File: src/rtl/store_pkg.sv
// Shared store encodings and the buffered-entry payload for store_align_buffer.
// Entry fields are sized for the widest legal configuration.
package store_pkg;

  localparam logic [1:0] ST_WORD  = 2'b00;
  localparam logic [1:0] ST_BYTE  = 2'b01;
  localparam logic [1:0] ST_HALF  = 2'b10;
  localparam logic [1:0] ST_DWORD = 2'b11;

  localparam int unsigned MAX_ADDR_W = 64;
  localparam int unsigned MAX_DATA_W = 64;
  localparam int unsigned MAX_STRB_W = MAX_DATA_W / 8;

  typedef struct packed {
    logic [MAX_ADDR_W-1:0] addr;
    logic [MAX_DATA_W-1:0] wdata;
    logic [MAX_STRB_W-1:0] wstrb;
  } store_entry_t;

endpackage

File: src/rtl/store_lane_align.sv
// Combinational lane steering: maps {offset, store type, raw data} to bus wdata/wstrb.
// Offsets are always forced down to natural alignment; misaligned_c_o flags the original offset.
module store_lane_align
  import store_pkg::*;
#(
  parameter int unsigned DATA_W = 32,
  localparam int unsigned STRB_W = DATA_W / 8,
  localparam int unsigned OFF_W  = $clog2(STRB_W)
) (
  input  logic [OFF_W-1:0]  off_i,
  input  logic [1:0]        type_i,
  input  logic [DATA_W-1:0] data_i,
  output logic [DATA_W-1:0] wdata_c_o,
  output logic [STRB_W-1:0] wstrb_c_o,
  output logic              misaligned_c_o
);

  logic [3:0]        nbytes;
  logic [OFF_W-1:0]  align_mask;
  logic [OFF_W-1:0]  off_al;
  logic [STRB_W-1:0] strb_base;
  logic [DATA_W-1:0] byte_mask;

  always_comb begin
    nbytes = 4'd4;
    case (type_i)
      ST_BYTE:  nbytes = 4'd1;
      ST_HALF:  nbytes = 4'd2;
      ST_DWORD: nbytes = (DATA_W == 64) ? 4'd8 : 4'd4;
      default:  nbytes = 4'd4;
    endcase

    align_mask     = OFF_W'(nbytes - 4'd1);
    misaligned_c_o = (off_i & align_mask) != '0;
    off_al         = off_i & ~align_mask;
    strb_base      = STRB_W'((9'd1 << nbytes) - 9'd1);

    // Widen strobe bits into a byte mask so unused operand bits never reach the bus.
    byte_mask = '0;
    for (int b = 0; b < int'(STRB_W); b++) begin
      byte_mask[b*8 +: 8] = {8{strb_base[b]}};
    end

    wstrb_c_o = strb_base << off_al;
    wdata_c_o = (data_i & byte_mask) << {off_al, 3'b000};
  end

endmodule

File: src/rtl/store_align_buffer.sv
// Store buffer: aligns stores onto the memory bus and queues them in a DEPTH-entry FIFO.
// Optional STORE_MISALIGN_CHECK_EN: reject misaligned stores and report them via misalign_err/addr.
module store_align_buffer
  import store_pkg::*;
#(
  parameter int unsigned DATA_W = 32,
  parameter int unsigned DEPTH  = 4,
  parameter int unsigned ADDR_W = 32,
  localparam int unsigned PTR_W  = $clog2(DEPTH),
  localparam int unsigned CNT_W  = PTR_W + 1,
  localparam int unsigned STRB_W = DATA_W / 8
) (
  input  logic              clk,
  input  logic              rst_n,
  input  logic              in_valid,
  output logic              in_ready,
  input  logic [ADDR_W-1:0] in_addr,
  input  logic [DATA_W-1:0] in_data,
  input  logic [1:0]        in_type,
  input  logic              flush,
  output logic              mem_valid,
  input  logic              mem_ready,
  output logic [ADDR_W-1:0] mem_addr,
  output logic [DATA_W-1:0] mem_wdata,
  output logic [STRB_W-1:0] mem_wstrb,
  output logic              misalign_err,
  output logic [ADDR_W-1:0] misalign_addr,
  output logic [CNT_W-1:0]  count
);

  localparam int unsigned OFF_W = $clog2(STRB_W);

  logic [PTR_W-1:0]  wr_ptr_q, rd_ptr_q;
  logic [CNT_W-1:0]  count_q;
  store_entry_t      fifo_q [DEPTH];
  store_entry_t      entry_d;
  logic [DATA_W-1:0] al_wdata;
  logic [STRB_W-1:0] al_wstrb;
  logic              al_mis;
  logic              accept, push, pop;

  store_lane_align #(.DATA_W(DATA_W)) u_lane_align (
    .off_i          (in_addr[OFF_W-1:0]),
    .type_i         (in_type),
    .data_i         (in_data),
    .wdata_c_o      (al_wdata),
    .wstrb_c_o      (al_wstrb),
    .misaligned_c_o (al_mis)
  );

  assign in_ready  = (count_q != CNT_W'(DEPTH));
  assign mem_valid = (count_q != '0);
  assign accept    = in_valid && in_ready;
  assign pop       = mem_valid && mem_ready;
  assign count     = count_q;

  assign mem_addr  = fifo_q[rd_ptr_q].addr[ADDR_W-1:0];
  assign mem_wdata = fifo_q[rd_ptr_q].wdata[DATA_W-1:0];
  assign mem_wstrb = fifo_q[rd_ptr_q].wstrb[STRB_W-1:0];

  always_comb begin
    entry_d       = '0;
    entry_d.addr  = MAX_ADDR_W'({in_addr[ADDR_W-1:OFF_W], {OFF_W{1'b0}}});
    entry_d.wdata = MAX_DATA_W'(al_wdata);
    entry_d.wstrb = MAX_STRB_W'(al_wstrb);
  end

`ifdef STORE_MISALIGN_CHECK_EN
  logic              err_q;
  logic [ADDR_W-1:0] err_addr_q;

  assign push          = accept && !al_mis;
  assign misalign_err  = err_q;
  assign misalign_addr = err_addr_q;

  // Misaligned requests are consumed but only reported, never queued.
  always_ff @(posedge clk or negedge rst_n) begin
    if (!rst_n) begin
      err_q      <= 1'b0;
      err_addr_q <= '0;
    end else begin
      err_q <= accept && al_mis && !flush;
      if (accept && al_mis && !flush) begin
        err_addr_q <= in_addr;
      end
    end
  end
`else
  logic unused_mis;

  assign unused_mis    = al_mis;
  assign push          = accept;
  assign misalign_err  = 1'b0;
  assign misalign_addr = '0;
`endif

  always_ff @(posedge clk or negedge rst_n) begin
    if (!rst_n) begin
      wr_ptr_q <= '0;
      rd_ptr_q <= '0;
      count_q  <= '0;
    end else if (flush) begin
      wr_ptr_q <= '0;
      rd_ptr_q <= '0;
      count_q  <= '0;
    end else begin
      if (push) wr_ptr_q <= wr_ptr_q + PTR_W'(1);
      if (pop)  rd_ptr_q <= rd_ptr_q + PTR_W'(1);
      count_q <= count_q + CNT_W'(push) - CNT_W'(pop);
    end
  end

  // Payload storage carries no reset; validity is tracked by count_q alone.
  always_ff @(posedge clk) begin
    if (push && !flush) begin
      fifo_q[wr_ptr_q] <= entry_d;
    end
  end

endmodule

File: config.mk
export PLATFORM = ihp-sg13g2
export DESIGN_NAME = store_align_buffer
export DESIGN_NICKNAME = d
export VERILOG_FILES = /design/src/rtl/store_pkg.sv /design/src/rtl/store_lane_align.sv /design/src/rtl/store_align_buffer.sv
export SDC_FILE = /design/constraint.sdc
export NUM_CORES = 1
export LEC_CHECK = 0
export ABC_AREA = 1
export BUFFER_PORTS_ARGS = -buffer_cell sg13g2_buf_2
export CAP_MARGIN = 0
export CORE_MARGIN = 25
export CORE_UTILIZATION = 62
export DETAILED_ROUTE_END_ITERATION = 8
export GPL_TIMING_DRIVEN = 1
export PLACE_DENSITY = 0.94
export SETUP_SLACK_MARGIN = 0.5
export SYNTH_ARGS = -nofsm -noshare
export SYNTH_HDL_FRONTEND = slang
export SYNTH_SLANG_ARGS = --single-unit
File: constraint.sdc
create_clock -name clk -period 2.3 [get_ports clk]
set_clock_uncertainty 0.1 [all_clocks]
set_input_delay 0.69 -clock clk [delete_from_list [all_inputs] [get_ports clk]]
set_output_delay 0.69 -clock clk [all_outputs]
set_load 0.05 [all_outputs]
==> results of run 1 <==
report_power, final:
part,internal (uW),switching [uW]
Combinational,3530,4150
Clock,2810,1510
Sequential,9130,994
layer usage:
metal / GRT usage / routed length [um] / up-vias
Metal1: - / - / 5552
Metal2: 0.349 / 33300 / 6029
Metal3: 0.173 / 24600 / 1001
Metal4: 0.0201 / 8120 / 20
Metal5: 0 / 128 / -
cell families (layout without fill, tap and decap cells):
group	count (synthesis)	in the layout
AOI/OAI and AO/OA	420	420
and+or+nand+nor	379	379
DFF	271	271
buffers and inverters	205	453
muxes	76	76
other	2	299
xor gates and xnor gates	2	2
timing repair:
action                                  4_1_cts  5_1_grt
pin swaps                                    48       56
setup buffers                                15       15
resized for setup                           347       99
endpoints found under the setup margin       66      116
hold buffers                                  0        0
metrics by stage:
step           total power, uW  hold WS (ns)   util
4_1_cts                  21100         0.191  0.832
5_1_grt                  22800         0.202  0.856
3_5_place_dp             15000         0.182  0.711
3_3_place_gp             14700         0.177  0.711
6_report                 22100         0.194  0.856
2_1_floorplan            13300         0.166      -
sequential cells by signal, indices dropped and copies added, names as in the netlist:
signal and cells:
rd_ptr_q 2, count 3, fifo_q 264, wr_ptr_q 2
worst max-delay path, cell delays in order, from the launching register on:
cell	delay (ns)
dfrbpq_2	0.27
inv_8	0.07
buf_16	0.09
buf_16	0.08
buf_8	0.07
nand2_2	0.05
a22oi_1	0.22
buf_8	0.16
final cells by class:
type / instances / area (um^2)
Clock inverter: 1 / 5.44
Inverter: 72 / 463
Timing Repair Buffer: 331 / 5500
Tie cell: 299 / 2170
Clock buffer: 49 / 2030
Fill cell: 1049 / 5420
Multi-Input combinational cell: 877 / 8800
Sequential cell: 271 / 13300
placed cells by master, fill, tap and decap left out, types with 2 or more instances in the layout:
cell | Yosys | final
nand3_1 | 10 | 10
nor2_1 | 126 | 126
dfrbpq_1 | 271 | 269
buf_2 | 15 | 98
nor2_2 | 6 | 6
inv_1 | 67 | 66
nand2_1 | 211 | 174
inv_8 | 3 | 5
tielo | 1 | 35
buf_1 | 70 | 81
buf_4 | 10 | 12
a21oi_2 | 8 | 78
o21ai_1 | 85 | 85
a22oi_1 | 75 | 75
nor2b_2 | 3 | 5
buf_8 | 30 | 124
tiehi | 1 | 264
nand2_2 | 8 | 45
a21oi_1 | 252 | 182
nor3_1 | 4 | 4
nor2b_1 | 8 | 6
xnor2_1 | 2 | 2
dfrbpq_2 | 0 | 2
buf_16 | 8 | 65
mux2_1 | 76 | 76
path summary, 6_finish.rpt:
check	end
setup / recovery	mem_wstrb[0]
hold / removal	fifo_q[1][11]
setup reg to reg	fifo_q[2][42]
hold reg to reg	fifo_q[1][11]
max in group asynchronous	rd_ptr_q[0]
min in group asynchronous	count[0]
==> metrics.txt, run 1 <==
RSZ-0062 raised after global routing true; post-synthesis mux area share 0.0578; share of layout cells above drive strength 1 0.233; Crit Path Category reg -> out; CP max FO 6; worst-skew pair later-pin latency 0.31 ns; CTS Buffer Depth 3; Worst Hold Path Cells 2; Mean Syn Cell Area 17.6 um^2; compound-cell area share of the yosys netlist 0.167; Synth Register Bits 271; Layout Nets 1966; ant diodes 0; Gate Count Post-Synth 1355; fin area 32200 um^2; initial antenna violation count 0; fin cells 1900; htree depth 3; CTS root buffer buf_8; port buffer count 141; VDD IR-drop max 13.4 mV; CTS Buf Count 43; PwrDens 686 nW/um^2; synth unique cells 29; largest family of logic cells by synthesized area compound AO/OA/AOI/OAI gates; global-route wire length before repair 91.7 mm; Top FF cell, synth dfrbpq_1; dpl ws 0.235 ns; Placer Congestion 0.579; die height 246 um; final hold viol count 0; critical path startpoint rd_ptr_q[0]; HPWL Detailed 38.7 mm; Starting Density 0.634; Max-slew headroom 0.832; via-per-instance ratio 6.63; Area contributors post-synth dfrbpq_1 56%, a21oi_1 9.6%, nand2_1 6.4%; WL per Instance 34.8 um; XOR/XNOR share of the synthesized area 0.00122; DP Cell Count 1820; top-count cell post-synth dfrbpq_1; Die W 246 um; crit path time final 2.11 ns; max-slew violation count 0; Setup TNS Final 0 ns; Final period util 0.918; placed inst area 26800 um^2; Die ar. 60600 um^2; CTS tree built; total clock sinks 271; Total GRT Usage 0.130; number of global-route vias before repair 11700; CP Launch Type register; reg2reg start count[1]; final setup fails 0; std cell rows 51; largest net degree at the start of global routing 9; Worst-Margin Slew 0.422 ns; boundary pin count 177; CP required 1.51 ns; # Taps 0; core footprint 37700 um^2; Simple-Gate Fraction of Synth Area 0.121; max_cap viols 0; area leader, netlist dfrbpq_1; status finished clean; # DRC 0; Final ANT Viol Nets 0; drt pass-1 iters 5; GR Overflow Total 0; post-route setup slack 0.189 ns; final WL 66.2 mm; Synth Cell Area 23900 um^2; synth-to-layout area growth 35.1%; HP Class reg -> reg; clk slew on worst S/H paths 0.03 ns; hold_sp fifo_q[1][11]; Yosys top cell area share 0.556; Worst EP arrival 1.32 ns; Reg2Reg Setup Slack 0.61 ns; Reg2Reg Depth 12; Worst setup EP type primary output; fmax 0.474 GHz; Seq/Total Area, Yosys 0.556; Synth Warn # 1; Leakage Power 0.696 uW; pins over their fanout limit 0; vias after detailed routing 12600; Initial DRC Count 1520; Synth top cells by count 271 x dfrbpq_1, 252 x a21oi_1, 211 x nand2_1
(Power assumes the default switching activity.)
==> run 2: changes to the inputs <==
--- a/config.mk
+++ b/config.mk
@@ -5,10 +5,8 @@
 export SDC_FILE = /design/constraint.sdc
 export NUM_CORES = 1
 export LEC_CHECK = 0
-export ABC_AREA = 1
 export BUFFER_PORTS_ARGS = -buffer_cell sg13g2_buf_2
 export CAP_MARGIN = 0
-export CORE_MARGIN = 25
 export CORE_UTILIZATION = 62
 export DETAILED_ROUTE_END_ITERATION = 8
 export GPL_TIMING_DRIVEN = 1
==> metrics.txt, run 2 <==
most common cell after layout, fill and taps aside dfrbpq_1; Die W 230 um; vias after detailed routing 8247; number of global-route vias before repair 8788; post-synthesis mux area share 0.311; Synth Warn # 1; core footprint 37400 um^2; XOR/XNOR share of the synthesized area 0.00309; reg2reg start count[1]; RSZ-0062 raised after global routing true; Leakage Power 0.790 uW; Synth top cells by count 271 x dfrbpq_1, 264 x mux2_1, 66 x mux4_1; placed inst area 26200 um^2; Setup TNS Final 0 ns; Reg2Reg Depth 7; via-per-instance ratio 6.10; Area contributors post-synth dfrbpq_1 57%, mux2_1 20%, mux4_1 11%; final core occ 0.780; Simple-Gate Fraction of Synth Area 0.0307; compound-cell area share of the yosys netlist 0.0245; Placer Congestion 0.505; fin area 29200 um^2; Mean Syn Cell Area 27.3 um^2; Layout Nets 1417; Worst setup EP type primary output; pins over their fanout limit 0; commonest non-fill, non-tap cells in the layout 269 x dfrbpq_1, 264 x mux2_1, 264 x tiehi; CTS Buffer Depth 3; area leader, netlist dfrbpq_1; Largest Register fifo_q; status finished clean; Crit Path Category reg -> out; worst-skew pair later-pin latency 0.30 ns; CP required 1.51 ns; # DRC 0; CTS tree built; HP Class reg -> reg; boundary pin count 177; max-slew violation count 0; Die ar. 52700 um^2; WL per Instance 33.2 um; final setup fails 0; die height 230 um; HPWL Detailed 32.1 mm; fmax 0.520 GHz; CTS Buf Count 43; Reg2Reg Setup Slack 0.67 ns; largest net degree at the start of global routing 9; port buffer count 141; Final period util 0.836; Top FF cell, synth dfrbpq_1; htree depth 3; final WL 44.9 mm; Gate Count Post-Synth 859; GR Overflow Total 0; fill count 1223; initial antenna violation count 0; max_cap viols 0; top-count cell post-synth dfrbpq_1; hold_sp fifo_q[2][42]; share of layout cells above drive strength 1 0.170; largest family of logic cells by synthesized area multiplexers; max FFs per register 264; Initial DRC Count 576; Worst Hold Path Cells 1; crit path time final 1.92 ns; Final ANT Viol Nets 0; PwrDens 538 nW/um^2; Total GRT Usage 0.112; Seq/Total Area, Yosys 0.565; ant diodes 0; clk slew on worst S/H paths 0.02 ns; VDD IR-drop max 31.2 mV; Worst EP arrival 1.13 ns; synth-to-layout area growth 24.2%; final hold viol count 0; Yosys top cell area share 0.565; global-route wire length before repair 67.8 mm; Synth Cell Area 23500 um^2; Synth Register Bits 271; Hold-fix buffers, CTS 0; Max-slew headroom 0.854; Min Hold Slack 0.215 ns; Worst-Margin Slew 0.365 ns; CTS root buffer buf_8; reg2reg end fifo_q[3][65]; CP Launch Type register; Hold Crit Endpoint fifo_q[2][42]; total clock sinks 271; # Taps 0; std cell rows 51; drt pass-1 iters 4; Starting Density 0.628; synth unique cells 33; CP max FO 8
==> run 2: changes by cell type in the layout (fill, tap and decap cells not counted), moves of 21 or more <==
| cell | change |
|---|---|
| buf_16 | -21 |
| a22oi_1 | -49 |
| nand2_2 | -44 |
| mux2_1 | +188 |
| nand2_1 | -165 |
| inv_1 | -51 |
| buf_4 | +49 |
| buf_8 | -90 |
| nor2_1 | -119 |
| a21oi_1 | -170 |
| mux4_1 | +66 |
| o21ai_1 | -66 |
| a21oi_2 | -78 |
==> run 2: worst max-delay path by stage <==
stage / from / to / slack [ns] / depth (start not counted)
after floorplan: rd_ptr_q[0] / mem_addr[2] / 0.55 / 4
after global placement: in_type[1] / fifo_q[1][8] / 0.33 / 8
after detailed placement: in_type[1] / fifo_q[3][29] / 0.28 / 7
after CTS: rd_ptr_q[0] / mem_wdata[1] / 0.36 / 4
after global routing: rd_ptr_q[0] / mem_wdata[15] / 0.31 / 4
final: rd_ptr_q[0] / mem_addr[27] / 0.38 / 4
==> run 2: where the power goes <==
part | internal, uW | switching, uW
Clock | 2800 | 1380
Sequential | 8060 | 474
Combinational | 1540 | 1430
==> run 2: cell type report <==
type / instances / area (um^2) / share of cell area
Sequential cell: 271 / 13300 / 0.455
Multi-Input combinational cell: 472 / 8670 / 0.297
Timing Repair Buffer: 245 / 2940 / 0.101
Tie cell: 299 / 2170 / 0.0744
Clock buffer: 49 / 2030 / 0.0695
Inverter: 14 / 76.2 / 0.00261
Clock inverter: 1 / 5.44 / 0.000187
==> run 2: logic make-up after synthesis <==
group,count (synthesis)
multiplexers,330
AO/OA/AOI/OAI,58
flip-flops,271
other,2
buffers and inverters,114
XOR/XNOR,5
AND/OR/NAND/NOR,79
==> run 2: through the flow <==
step	power, uW	setup slack, ns	std cells
final	15700	0.378	1351
after global placement	11100	0.327	1289
after floorplan	10500	0.554	1156
after detailed placement	11200	0.277	1289
after global routing	16100	0.309	1351
after CTS	15700	0.358	1343
==> run 2: timing repair <==
item                       CTS  global route
hold endpoints to repair     0             0
pin swaps                    0             1
gates resized for setup    121             9
setup buffers                4             8
setup endpoints to repair   66           103
==> run 2: worst max-delay path, stage by stage, from the launching register on <==
cell and delay, ns:
dfrbpq_2 0.22, buf_8 0.11, buf_8 0.11, mux4_1 0.26, buf_4 0.12
==> run 2: metal layers <==
layer / vias to the layer above / wire (um) / track usage
Metal5: - / 27 / 0
Metal4: 8 / 2110 / 0.00687
Metal1: 4110 / - / -
Metal3: 274 / 17200 / 0.152
Metal2: 3855 / 25600 / 0.305
==> run 3: changes to the inputs <==
--- a/config.mk
+++ b/config.mk
@@ -7,10 +7,10 @@
 export LEC_CHECK = 0
 export BUFFER_PORTS_ARGS = -buffer_cell sg13g2_buf_2
 export CAP_MARGIN = 0
-export CORE_UTILIZATION = 62
+export CORE_UTILIZATION = 58
 export DETAILED_ROUTE_END_ITERATION = 8
 export GPL_TIMING_DRIVEN = 1
-export PLACE_DENSITY = 0.94
+export PLACE_DENSITY = 0.89
 export SETUP_SLACK_MARGIN = 0.5
 export SYNTH_ARGS = -nofsm -noshare
 export SYNTH_HDL_FRONTEND = slang
==> constraint.sdc (replaced) <==
create_clock -name clk -period 1.95 [get_ports clk]
set_clock_uncertainty 0.1 [all_clocks]
set_input_delay 0.585 -clock clk [delete_from_list [all_inputs] [get_ports clk]]
set_output_delay 0.585 -clock clk [all_outputs]
set_load 0.05 [all_outputs]
==> metrics.txt, run 3 (synthesis gave the netlist of run 2 again) <==
most common cell after layout, fill and taps aside dfrbpq_1; final core occ 0.756; Starting Density 0.595; Crit. path cell count 5; reg2reg start count[1]; pins over their fanout limit 0; htree depth 3; commonest non-fill, non-tap cells in the layout 269 x dfrbpq_1, 264 x mux2_1, 264 x tiehi; fill count 1414; total clock sinks 271; core footprint 39400 um^2; # DRC 0; worst-skew pair later-pin latency 0.30 ns; # Taps 0; Worst setup EP type primary output; Placer Congestion 0.498; HP Class reg -> reg; footprint of the multi-input gates 8680 um^2; global-route wire length before repair 65.1 mm; Max-slew headroom 0.888; max_cap viols 0; port buffer count 141; delay-heaviest family, CP buffers and inverters; CTS Buf Count 43; CTS Buffer Depth 3; Cell Chain, Critical Path buf_16 > buf_16 > buf_16 > mux4_1 > buf_8; Layout Nets 1426; crit path time final 1.81 ns; routed wl Metal3 18.1 mm; Worst-Margin Slew 0.281 ns; CP Launch Type register; vias after detailed routing 7979; Total GRT Usage 0.101; ant diodes 0; Initial DRC Count 485; CP max FO 8; std cell rows 52; final hold viol count 0; Min Hold Slack 0.215 ns; Final ANT Viol Nets 0; via-per-instance ratio 5.87; dpl ws 0.106 ns; max FFs per register 264; HPWL Detailed 32.3 mm; RSZ-0062 raised after global routing true; VDD IR-drop max 28.1 mV; Metal4 Routed Length 1.11 mm; Die ar. 55800 um^2; GR Overflow Total 0; drt pass-1 iters 5; Setup TNS Final 0 ns; max-slew violation count 0; Reg2Reg Depth 8; Metal2 WL 24.2 mm; Die W 236 um; CTS tree built; CTS root buffer buf_8; final setup fails 0; CP Capture Point mem_addr[28]; Final period util 0.926; share of layout cells above drive strength 1 0.210; Reg area 13300 um^2; initial antenna violation count 0; CP max stage delay 0.24 ns; CP bufs+invs 4; synth-to-layout area growth 26.9%; Leakage Power 0.883 uW; Reg2Reg Setup Slack 0.52 ns; CP required 1.26 ns; die height 236 um; final WL 43.4 mm; boundary pin count 177; critical path startpoint rd_ptr_q[0]; Final Power 18600 uW; Crit path top cell by count buf_16; status finished clean; reg2reg end fifo_q[2][29]; PwrDens 624 nW/um^2; number of global-route vias before repair 8778; Largest Register fifo_q; clk slew on worst S/H paths 0.03 ns; fmax 0.554 GHz; Hold-fix buffers, CTS 0; post-route setup slack 0.143 ns; largest net degree at the start of global routing 9; Worst EP arrival 1.12 ns; Slowest-stage cell, CP mux4_1; WL per Instance 31.9 um; Crit Path Category reg -> out
==> run 3: report_power, final <==
| part | switching, uW | internal, uW |
|---|---|---|
| sequential | 528 | 9510 |
| combinational | 1680 | 1910 |
| clock | 1660 | 3310 |
| total | 3860 | 14700 |
==> run 3: worst min path at each step <==
stage | from | end | slack [ns] | cells past startpoint
6_report | fifo_q[2][16] | fifo_q[2][16] | 0.21 | 1
5_1_grt | fifo_q[0][46] | fifo_q[0][46] | 0.22 | 1
4_1_cts | fifo_q[0][46] | fifo_q[0][46] | 0.22 | 1
3_5_place_dp | fifo_q[0][55] | fifo_q[0][55] | 0.21 | 1
3_3_place_gp | fifo_q[1][17] | fifo_q[1][17] | 0.21 | 1
2_1_floorplan | wr_ptr_q[1] | wr_ptr_q[1] | 0.20 | 2
==> run 3: area by class of cell <==
type	count	area share
sequential	271	0.446
multi-input combinational	472	0.291
timing repair buffer	254	0.120
tie	299	0.0728
clock buffer	49	0.0680
inverter	14	0.00256
clock inverter	1	0.000183
==> run 3: metal layers <==
| metal | GRT usage | up-vias | part of all wire |
|---|---|---|---|
| Metal4 | 0.00179 | 0 | 0.026 |
| Metal2 | 0.259 | 3701 | 0.56 |
| Metal3 | 0.153 | 163 | 0.42 |
| Metal1 | - | 4115 | - |
| Metal5 | 0 | - | 0 |
==> run 3: what timing repair did <==
action | 4_1_cts | 5_1_grt
resized for setup | 118 | 63
cloned | 0 | 0
pin swaps | 4 | 9
setup endpoints to repair | 146 | 268
setup buffers | 13 | 9
==> run 3: stage by stage <==
step	instance area [um^2]	std cells
4_1_cts	29400	1351
5_1_grt	29800	1360
2_1_floorplan	25800	1156
3_3_place_gp	26400	1288
3_5_place_dp	26400	1288
6_report	29800	1360
